`config.mk`:
```
export PLATFORM = asap7
export DESIGN_NAME = ack_vector_sequencer
export DESIGN_NICKNAME = d
export VERILOG_FILES = /design/src/rtl/ack_vector_sequencer.sv
export SDC_FILE = /design/constraint.sdc
export NUM_CORES = 1
export LEC_CHECK = 0
export BUFFER_PORTS_ARGS = -buffer_cell BUFx4_ASAP7_75t_R
export CAP_MARGIN = 10
export CORE_MARGIN = 2
export CORE_UTILIZATION = 55
export CORNER = BC
export DETAILED_ROUTE_END_ITERATION = 12
export PLACE_DENSITY = 0.93
export SYNTH_ARGS = -nofsm -noshare
export SYNTH_HDL_FRONTEND = slang
export SYNTH_SLANG_ARGS = --single-unit
```
`constraint.sdc`:
```
# times in ps, capacitances in fF
create_clock -name clock -period 250 [get_ports clock]
set_input_delay 50 -clock clock [delete_from_list [all_inputs] [get_ports clock]]
set_output_delay 50 -clock clock [all_outputs]
set_load 3 [all_outputs]
```
`src/rtl/ack_vector_sequencer.sv`:
```
// ack_vector_sequencer: interrupt-acknowledge data path of an 8259A-style
// controller. Counts synchronized INTA pulses (IDLE/ACK1/ACK2/ACK3), latches
// the acknowledged request at the first pulse, drives CALL / vector bytes for
// MCS-80/85 or 8086 mode, and serves OCW3 poll reads (POLL).
// Optional build macro: ACK_SEQ_SPURIOUS_EN (empty latch becomes a spurious
// acknowledge of IR index IR_COUNT-1 instead of a silent sequence).
//
// Bus handshake: out_control_logic_data qualifies control_logic_data; both are
// registered and change on the same rising edge, and control_logic_data is
// 8'h00 whenever out_control_logic_data is 0.
module ack_vector_sequencer #(
  parameter int IR_IDX_W = 3
) (
  input  logic                        clock,
  input  logic                        reset_n,
  input  logic                        interrupt_acknowledge_n,
  input  logic                        read,
  input  logic                        poll_command,
  input  logic                        cascade_slave,
  input  logic                        cascade_output_ack_2_3,
  input  logic                        u8086_or_mcs80_config,
  input  logic                        call_address_interval_4_or_8_config,
  input  logic [10:0]                 interrupt_vector_address,
  input  logic [(2**IR_IDX_W)-1:0]    highest_request,
  output logic                        out_control_logic_data,
  output logic [7:0]                  control_logic_data,
  output logic [(2**IR_IDX_W)-1:0]    acknowledge_interrupt,
  output logic                        isr_set,
  output logic                        end_of_acknowledge,
  output logic                        spurious,
  output logic [2:0]                  o_dbg_state
);

  localparam int IR_COUNT = 2**IR_IDX_W;
  localparam logic [7:0] IDX_MASK = 8'((1 << IR_IDX_W) - 1);
  localparam logic [7:0] CALL_OPCODE = 8'hCD;

  typedef enum logic [2:0] {
    S_IDLE = 3'd0,
    S_ACK1 = 3'd1,
    S_ACK2 = 3'd2,
    S_ACK3 = 3'd3,
    S_POLL = 3'd4
  } state_t;

  state_t                r_state;
  logic                  r_inta_s1;
  logic                  r_inta_s2;
  logic                  r_inta_d;
  logic                  r_read_d;
  logic                  r_mode_8086;
  logic                  r_interval8;
  logic [IR_COUNT-1:0]   r_ack;
  logic                  r_isr_set;
  logic                  r_eoa;
  logic                  r_drive;
  logic [7:0]            r_data;

  logic                  w_fall;
  logic                  w_rise;
  logic                  w_inta_low;
  logic                  w_read_fall;
  logic [IR_IDX_W-1:0]   w_idx;
  logic [7:0]            w_idx8;
  logic                  w_present;
  logic [7:0]            w_vec_byte;
  logic [7:0]            w_poll_byte;
  logic [IR_COUNT-1:0]   w_latch_req;

  // Binary index of a one-hot request vector (0 when empty).
  function automatic logic [IR_IDX_W-1:0] f_encode(input logic [IR_COUNT-1:0] v);
    logic [IR_IDX_W-1:0] idx;
    idx = '0;
    for (int i = 0; i < IR_COUNT; i++) begin
      if (v[i]) idx = idx | i[IR_IDX_W-1:0];
    end
    return idx;
  endfunction

  assign w_fall      = r_inta_d & ~r_inta_s2;
  assign w_rise      = ~r_inta_d & r_inta_s2;
  assign w_inta_low  = ~r_inta_s2;
  assign w_read_fall = r_read_d & ~read;

  assign w_idx       = f_encode(r_ack);
  assign w_idx8      = {{(8-IR_IDX_W){1'b0}}, w_idx};
  assign w_present   = |r_ack;
  assign w_poll_byte = {w_present, 7'b0} | w_idx8;

`ifdef ACK_SEQ_SPURIOUS_EN
  logic w_req_empty;
  logic r_spurious;
  assign w_req_empty = ~|highest_request;
  // An empty request at the first pulse is acknowledged as the lowest-priority line.
  assign w_latch_req = w_req_empty ? {1'b1, {(IR_COUNT-1){1'b0}}} : highest_request;
  assign spurious    = r_spurious;

  // Spurious flag: set with the ACK1 latch, held until end_of_acknowledge.
  always_ff @(posedge clock or negedge reset_n) begin
    if (!reset_n) begin
      r_spurious <= 1'b0;
    end else if (r_state == S_IDLE && w_fall) begin
      r_spurious <= w_req_empty;
    end else if (r_eoa) begin
      r_spurious <= 1'b0;
    end
  end
`else
  assign w_latch_req = highest_request;
  assign spurious    = 1'b0;
`endif

  // Vector byte for ACK2 from the latched request and latched mode bits.
  always_comb begin
    w_vec_byte = 8'h00;
    if (r_mode_8086) begin
      w_vec_byte = (interrupt_vector_address[10:3] & ~IDX_MASK) | w_idx8;
    end else if (r_interval8) begin
      w_vec_byte = ({interrupt_vector_address[2:0], 5'b0} & ~(IDX_MASK << 3)) | (w_idx8 << 3);
    end else begin
      w_vec_byte = ({interrupt_vector_address[2:0], 5'b0} & ~(IDX_MASK << 2)) | (w_idx8 << 2);
    end
  end

  // INTA two-flop synchronizer plus edge-detect history; read history for poll.
  always_ff @(posedge clock or negedge reset_n) begin
    if (!reset_n) begin
      r_inta_s1 <= 1'b1;
      r_inta_s2 <= 1'b1;
      r_inta_d  <= 1'b1;
      r_read_d  <= 1'b0;
    end else begin
      r_inta_s1 <= interrupt_acknowledge_n;
      r_inta_s2 <= r_inta_s1;
      r_inta_d  <= r_inta_s2;
      r_read_d  <= read;
    end
  end

  // Sequencer FSM with registered bus drive and one-clock status pulses.
  always_ff @(posedge clock or negedge reset_n) begin
    if (!reset_n) begin
      r_state     <= S_IDLE;
      r_mode_8086 <= 1'b0;
      r_interval8 <= 1'b0;
      r_ack       <= '0;
      r_isr_set   <= 1'b0;
      r_eoa       <= 1'b0;
      r_drive     <= 1'b0;
      r_data      <= 8'h00;
    end else begin
      r_isr_set <= 1'b0;
      r_eoa     <= 1'b0;
      r_drive   <= 1'b0;
      r_data    <= 8'h00;
      case (r_state)
        S_IDLE: begin
          if (w_fall) begin
            // INTA wins over a simultaneous poll_command.
            r_ack       <= w_latch_req;
            r_mode_8086 <= u8086_or_mcs80_config;
            r_interval8 <= call_address_interval_4_or_8_config;
            r_isr_set   <= |highest_request;
            r_state     <= S_ACK1;
            // Mode bits are not latched yet, so ACK1 drive uses the live inputs.
            if (!cascade_slave && !u8086_or_mcs80_config) begin
              r_drive <= 1'b1;
              r_data  <= CALL_OPCODE;
            end
          end else if (poll_command) begin
            r_ack   <= highest_request;
            r_state <= S_POLL;
          end
        end
        S_ACK1: begin
          if (w_rise) begin
            r_state <= S_ACK2;
          end else if (w_inta_low && !cascade_slave && !r_mode_8086) begin
            r_drive <= 1'b1;
            r_data  <= CALL_OPCODE;
          end
        end
        S_ACK2: begin
          if (w_rise) begin
            if (r_mode_8086) begin
              r_eoa   <= 1'b1;
              r_state <= S_IDLE;
            end else begin
              r_state <= S_ACK3;
            end
          end else if (w_inta_low && cascade_output_ack_2_3 && w_present) begin
            r_drive <= 1'b1;
            r_data  <= w_vec_byte;
          end
        end
        S_ACK3: begin
          if (w_rise) begin
            r_eoa   <= 1'b1;
            r_state <= S_IDLE;
          end else if (w_inta_low && cascade_output_ack_2_3 && w_present) begin
            r_drive <= 1'b1;
            r_data  <= interrupt_vector_address[10:3];
          end
        end
        S_POLL: begin
          // INTA edges are ignored while a poll is pending.
          if (w_read_fall) begin
            r_eoa     <= 1'b1;
            r_isr_set <= w_present;
            r_state   <= S_IDLE;
          end else if (read) begin
            r_drive <= 1'b1;
            r_data  <= w_poll_byte;
          end
        end
        default: begin
          r_state <= S_IDLE;
        end
      endcase
    end
  end

  assign out_control_logic_data = r_drive;
  assign control_logic_data     = r_data;
  assign acknowledge_interrupt  = r_ack;
  assign isr_set                = r_isr_set;
  assign end_of_acknowledge     = r_eoa;
  assign o_dbg_state            = r_state;

endmodule
```
# [Word-level counts from Yosys, hierarchy flattened]
# Cells that the tools add are included.
[classes] eq_ne=9 mux=47 n_bitwise=10 reduce_logical=16
[ops] op="$mux W8" count=14
[ops] op="$pmux W8 S5" count=1
[ops] op="$mux W3" count=10
[ops] op="$or A8 B3 Y8" count=2
[ops] op="$reduce_or A8 Y1" count=2
[ops] op="$mux W1" count=15
[ops] op="$pmux W3 S5" count=1
[ops] op="$ne A2 B2 Y1 const B" count=4
[ops] op="$or A8 B5 Y8" count=1
[ops] op="$or A8 B6 Y8" count=1
[ops] op="$eq A3 B2 Y1 const B" count=2
[ops] op="$mux W2" count=3
[ops] op="$logic_and A1 B1 Y1" count=5
[ops] op="$reduce_and A5 Y1" count=1
[ops] op="$pmux W1 S4" count=1
[ops] op="$reduce_and A2 Y1" count=2
[ops] op="$and A1 B1 Y1" count=3
[ops] op="$eq A3 B1 Y1 const B" count=1
[ops] op="$eq A3 B3 Y1 const B" count=1
[ops] op="$logic_not A1 Y1" count=3
[ops] op="$logic_not A3 Y1" count=1
[ops] op="$ne A3 B3 Y1 const B" count=1
[ops] op="$not A1 Y1" count=3
[ops] op="$pmux W1 S3" count=1
[ops] op="other kinds (3)" count=3
[totals] regBits=28 inputBits=28 output_inout_bits=23 elab_cells=94

# [Depth between registers and ports, before layout]
# Gate-level depths: netlist of run 1.
[depth] ltp_word=13 ltp_mapped=5 depth_no_buf=4

# [Worst setup path before layout of run 1]
# Ideal clock, no wire load.
[synth_timing] kind="reg-to-reg" start="reg r_state[1], in the netlist o_dbg_state[1]" end="reg r_data[7], in the netlist control_logic_data[7]" setup_time_ps=14.8 arrival_time_ps=147.4 required_ps=235.2 path_slack_ps=87.7 path_stages_with_launch=5 period_less_slack_ps=162.3 cell_sequence="DFFASRHQNx1 -> AND2x4 -> AND5x1 -> OA21x2 -> AO221x2"
[synth_via] elab_chain_cells=2 word_cells_on_any_way=6 classes_between="4 x eq/ne; 1 x mux; 1 x reduce/logical"
[synth_rtl] item="from (decl)" line_no="46" text="state_t r_state;"
[synth_rtl] item="from (signal assigned)" line_no="143" text="r_state <= S_IDLE;"
[synth_rtl] item="from (signal assigned)" line_no="164" text="r_state <= S_ACK1;"
[synth_rtl] item="from (signal assigned)" line_no="172" text="r_state <= S_POLL;"
[synth_rtl] item="$eq A3 B3 Y1, or another cell as far along" line_no="156" text="case (r_state)"
[synth_rtl] item="$pmux W8 S5 *" line_no="156"
[synth_rtl] item="to (signal assigned)" line_no="193" text="r_data <= w_vec_byte;"
[synth_rtl] item="to (signal assigned)" line_no="202" text="r_data <= interrupt_vector_address[10:3];"
[synth_rtl] item="to (signal assigned)" line_no="213" text="r_data <= w_poll_byte;"
[synth_rtl] item="to (decl)" line_no="57" text="logic [7:0] r_data;"
# Mark *: on every way between the ends. The rest lies on a longest branch, timed or not.
# A chain may end at the register's enable or synchronous reset.

# [Worst setup path after layout of run 1]
[layout_timing] start="reg r_state[2], in the netlist o_dbg_state[2]" end="out o_dbg_state[2]"
[layout_lines] item="to (decl)" line_no="31" text="output logic [2:0] o_dbg_state"
# No word-level cell between the ends.

==> impl_metrics.csv, run 1 <==
group,metric,value,unit
logic_synthesis,yosysWarnings,1,
timing,period_needed,216,ps
cts,htree_levels,1,
drt,drcViolationCount,0,
drt,drt_iter0_markers,46,
cts,clk_path_buf_depth,2,
timing,fmax,4.64,GHz
logic_synthesis,synth.area.top_cells,"DFFASRHQNx1 (50%), AO21x1 (6.6%), INVx1 (6.0%)",
drt,viasPerCell,6.37,
setup_path,cp-end-kind,"output port",
power,seq_power_share,37.0,%
timing,final_hold_viol_count,0,
timing,setup_violations,0,
floorplanning,start_util,58.3,%
setup_path,arrival,166,ps
floorplanning,dieArea,104,sq um
final_layout,num_antenna_cells,0,
logic_synthesis,synth_top_area_cell,"DFFASRHQNx1",
timing,slew_viol_final,0,
power,clkPwrFrac,8.2,%
logic_synthesis,avgSynthCellArea,0.140,sq um
setup_path,crit_cells,2,
setup_path,cp-start-kind,"flip-flop",
logic_synthesis,synth_area,21.1,sq um
power,ir_worst_vdd,7.83,mV
logic_synthesis,yosysUniqueCellTypes,28,
global_routing,grt_start_max_net_pins,29,
cts,clk_latency,37,ps
floorplanning,die-width,10.2,um
placement,routabilityCongestion,0.523,
cts,cts-resized-gates,0,
worst_hold_path,hold_class,"in -> reg",
timing,worst_hold_slack,13.1,ps
drt,dr_total_vias,1713,
final_layout,mostFrequentLayoutCells,"BUFx4 (49), INVx1 (29), DFFASRHQNx1 (28), TIEHIx1 (28), AO21x1 (16)",
cts,cts-root-buf,"BUFx2",
placement,port_buffers,49,
drt,finalWirelength,480,um
cts,cts_setup_buffers,0,
setup_path,crit_type,"reg -> out",
power,p_leak,14.0,nW
cts,hold_buffers,0,
final_layout,final_common_cell,"BUFx4",
power,switching_share,41.2,%
setup_path,slowest_delay,73,ps
global_routing,overflow,0,
setup_path,r2r_cells,3,
logic_synthesis,async_flop_share,100,%
cts,cts.clk_slew.worst_paths,31,ps
setup_path,cp.buffers_inverters,2,
power,internal_power,0.000445,W
setup_path,path_max_fanout,14,
timing,setup_ws,34.3,ps
power,comb_power_share,54.7,%
outcome,status,"finished clean",
final_layout,num-fill-cells,191,
timing,worstMarginPinSlew,69.6,ps
floorplanning,die_h,10.2,um
drt,ant_nets,0,
final_layout,nNetsFinal,255,
setup_path,cp_top_family,"flip-flops",
power,p_per_area,26700,mW/mm^2
timing,period_share,86.3,%
placement,dp_hpwl,412,um
timing,skew,3.57,ps
floorplanning,ios,51,
setup_path,path_cells,"INVx1 -> BUFx4",
cts,clock_sinks,28,
final_layout,syn_to_final_growth,34.3,%
timing,fin_setup_tns,0,ps
timing,timing.max_slew.rel_slack,78.2,%
floorplanning,rows,22,
power,p_sw,0.000311,W
global_routing,grt_pass1_vias,1598,
logic_synthesis,synthFlopType,"DFFASRHQNx1",
worst_hold_path,min_path_cells,1,
power,totalPowerFinal,0.000756,W
cts,tritoncts,"done",
logic_synthesis,seq_area_frac_synth,50.2,%
timing,rsz0062_at_grt,"no",
flow_run,maxCapViolCount,0,
global_routing,groute.usage.overall,5.67,%
drt,wl_per_cell,1.78,um
placement,post-place-ws,74.4,ps
final_layout,drive_gt1_share,32.4,%
global_routing,grt_first_pass_wirelength,744,um
setup_path,critPathSlowestCell,"DFFASRHQNx1",
logic_synthesis,syn_inst,151,
cts,cts_buffers,3,
setup_path,crit_required,200,ps
floorplanning,fp.coreArea,36.2,sq um
logic_synthesis,synth_seq_cells,28,
logic_synthesis,netlist.area_leader.share,50.2,%
drt,dr.pass1.iters,4,
[layout make-up]
class	instances	area [sq um]	area share, %
clock buffers	3	0.219	0.771
inverters	31	1.39	4.88
multi-input cells	85	8.60	30.3
flip-flops and latches	28	10.6	37.4
well taps	44	1.28	4.52
tie cells	29	1.27	4.47
repair buffers	49	5.00	17.6
[path summary, 6_finish.rpt]
check / from / endpoint / slack, ps
min in group asynchronous: reset_n / o_dbg_state[1]$_DFFE_PN0P_ / 17
min: interrupt_acknowledge_n / r_inta_s1$_DFF_PN1_ / 13
max reg2reg: o_dbg_state[2]$_DFFE_PN0P_ / acknowledge_interrupt[6]$_DFFE_PN0P_ / 66
min reg2reg: r_inta_s1$_DFF_PN1_ / r_inta_s2$_DFF_PN1_ / 33
max: o_dbg_state[2]$_DFFE_PN0P_ / o_dbg_state[2] / 34
max in group asynchronous: reset_n / r_inta_d$_DFF_PN1_ / 205
[metrics by stage]
step,cells,utilization (%),area (sq um)
after floorplan,178,-,22.3
after global placement,266,77.7,28.2
after detailed placement,266,77.7,28.2
after CTS,269,78.3,28.4
after global routing,269,78.3,28.4
final,269,78.3,28.4
[routing by layer]
| layer | share of wire [%] | track usage [%] | up-vias | routed length [um] |
|---|---|---|---|---|
| M7 | 0 | 0 | - | 0 |
| M5 | 5.4 | 1.94 | 0 | 26 |
| M2 | 33 | 10.9 | 895 | 157 |
| M3 | 49 | 12.0 | 132 | 236 |
| M1 | - | - | 647 | - |
| M6 | 0 | 0 | 0 | 0 |
| M4 | 13 | 2.72 | 39 | 60 |
[power groups by stage]
stage	logic (W)	registers, W	clock network (W)
after floorplan	0.000309	0.000268	0
after global placement	0.000410	0.000284	0
after detailed placement	0.000414	0.000285	0
after CTS	0.000416	0.000280	0.0000631
after global routing	0.000432	0.000285	0.0000674
final	0.000414	0.000280	0.0000623
[synthesized netlist by cell type (3+ instances only)]
| master | number |
|---|---|
| OA211x2 | 5 |
| AO21x1 | 16 |
| AND4x1 | 5 |
| DFFASRHQNx1 | 28 |
| BUFx2 | 4 |
| OA21x2 | 3 |
| AO221x2 | 3 |
| OR4x1 | 4 |
| AND5x1 | 3 |
| AND2x2 | 4 |
| AO32x1 | 6 |
| NAND2x1 | 8 |
| INVx1 | 29 |
| AND3x1 | 14 |
[cells by family after synthesis]
family	synth area share (%)
AO/OA/AOI/OAI	19.5
buffers and inverters	8.63
flip-flops	50.2
other	0.414
AND/OR/NAND/NOR	21.2
Note: power is estimated with default switching activity, not from simulation.
==> run 2: changes to the inputs <==
Settings changed: CORE_UTILIZATION 55 to 52, PLACE_DENSITY 0.93 to 0.89, SKIP_CTS_REPAIR_TIMING set to 1.
Clock period 250 ps to 217 ps, I/O delays scaled along.
==> run 2 against run 1 <==
Count of clock-buffer cells in the layout unchanged; largest power group unchanged; critical path type unchanged; via count decreased by 0.41%; combinational power rose by 19%; setup slack worse by 12 ps; global-route usage fell by 0.30 points; non-clock buffer count increased by 2; sequential cell count unchanged; die area grew 3.5%.
==> impl_metrics.csv, run 2 (same netlist as run 1, synthesis figures left out) <==
group,metric,value,unit
timing,fin_setup_tns,0,ps
setup_path,path_max_fanout,10,
setup_path,path_cells,"INVx2 -> BUFx4",
timing,setup_ws,22.2,ps
floorplanning,ios,51,
drt,wl_m3,240,um
timing,setup_violations,0,
floorplanning,die_h,10.4,um
cts,clk_latency,37,ps
floorplanning,start_util,53.8,%
timing,skew,3.45,ps
outcome,status,"finished clean",
global_routing,grt_pass1_vias,1556,
placement,routabilityCongestion,0.510,
cts,cts_buffers,3,
placement,dp_hpwl,405,um
drt,finalWirelength,490,um
timing,slew_viol_final,0,
timing,worstMarginPinSlew,54.7,ps
placement,port_buffers,49,
floorplanning,rows,23,
setup_path,cp-start-kind,"flip-flop",
global_routing,grt_start_max_net_pins,29,
floorplanning,die-width,10.4,um
floorplanning,fp.coreArea,39.2,sq um
setup_path,crit_required,174,ps
final_layout,drive_gt1_share,33.0,%
final_layout,nNetsFinal,257,
final_layout,syn_to_final_growth,35.4,%
drt,ant_nets,0,
timing,fmax,5.13,GHz
final_layout,final_common_cell,"BUFx4",
drt,dr_wl_m4,61,um
drt,dr.pass1.iters,3,
floorplanning,dieArea,108,sq um
cts,tritoncts,"done",
drt,drcViolationCount,0,
power,p_per_area,30800,mW/mm^2
power,p_leak,14.2,nW
placement,post-place-ws,41.5,ps
timing,rsz0062_at_grt,"no",
timing,timing.max_slew.rel_slack,82.9,%
power,ir_worst_vdd,9.50,mV
cts,clk_path_buf_depth,2,
cts,clock_sinks,28,
setup_path,crit_type,"reg -> out",
timing,period_share,89.8,%
final_layout,num-fill-cells,219,
drt,drt_iter0_markers,73,
global_routing,groute.usage.overall,5.37,%
flow_run,maxCapViolCount,0,
worst_hold_path,hold_class,"in -> reg",
cts,cts-root-buf,"BUFx2",
final_layout,num_antenna_cells,0,
drt,wl_per_cell,1.79,um
drt,wl_m2,164,um
global_routing,overflow,0,
setup_path,arrival,151,ps
setup_path,critPathSlowestCell,"DFFASRHQNx1",
cts,htree_levels,1,
timing,period_needed,195,ps
final_layout,mostFrequentLayoutCells,"BUFx4 (49), INVx1 (29), DFFASRHQNx1 (28), TIEHIx1 (28), AO21x1 (16)",
global_routing,grt_first_pass_wirelength,772,um
drt,viasPerCell,6.25,
drt,dr_total_vias,1706,
final_layout,final_util,72.9,%
setup_path,cp-end-kind,"output port",
cts,cts.clk_slew.worst_paths,32,ps
timing,final_hold_viol_count,0,
setup_path,slowest_delay,64,ps
[run 2: cell count changes in the layout (fill, tap and decap cells not counted), sizes merged]
cell  delta
BUF      +2
[run 2: final timing paths]
check                      cells after the start                       start  slack, ps                               to
setup / recovery                               2  o_dbg_state[1]$_DFFE_PN0P_         22                   o_dbg_state[1]
hold / removal                                 1     interrupt_acknowledge_n          6              r_inta_s1$_DFF_PN1_
setup reg to reg                               4  o_dbg_state[0]$_DFFE_PN0P_         36  control_logic_data[0]$_DFF_PN0_
hold reg to reg                                1         r_inta_s1$_DFF_PN1_         32              r_inta_s2$_DFF_PN1_
max in group asynchronous                      1                     reset_n        174               r_inta_d$_DFF_PN1_
min in group asynchronous                      1                     reset_n          9  control_logic_data[3]$_DFF_PN0_
[run 2: power by group]
| group | internal (W) | switching, W |
|---|---|---|
| logic | 0.000247 | 0.000245 |
| clock network | 0.0000191 | 0.0000537 |
| registers | 0.000254 | 0.0000630 |
[run 2: metal layers]
layer,GRT usage (%),part of all wire (%),up-vias
M1,-,-,651
M2,11.0,33,889
M3,10.8,49,139
M4,2.58,12,27
M5,1.71,4.7,0
M6,0,0,0
M7,0,0,-
[run 2: final cells by class]
| cell class | instances | area (sq um) | area share [%] |
|---|---|---|---|
| Clock buffer | 3 | 0.219 | 0.765 |
| Timing Repair Buffer | 51 | 5.18 | 18.1 |
| Tie cell | 29 | 1.27 | 4.43 |
| Tap cell | 46 | 1.34 | 4.69 |
| Sequential cell | 28 | 10.6 | 37.1 |
| Multi-Input combinational cell | 85 | 8.60 | 30.1 |
| Inverter | 31 | 1.39 | 4.84 |
[run 2: critical path: cells and delay by family, from the launching register on]
family / cells / cell delay (ps)
buffers and inverters: 2 / 50
flip-flops: 1 / 64
[run 2: stage by stage]
stage	instances	area [sq um]	total power [W]	hold WS [ps]
after floorplan	178	22.3	0.000665	17.6
after global placement	268	28.2	0.000801	31.9
after detailed placement	268	28.2	0.000805	32.3
after CTS	271	28.4	0.000874	6.47
after global routing	273	28.6	0.000912	4.22
final	273	28.6	0.000881	6.45
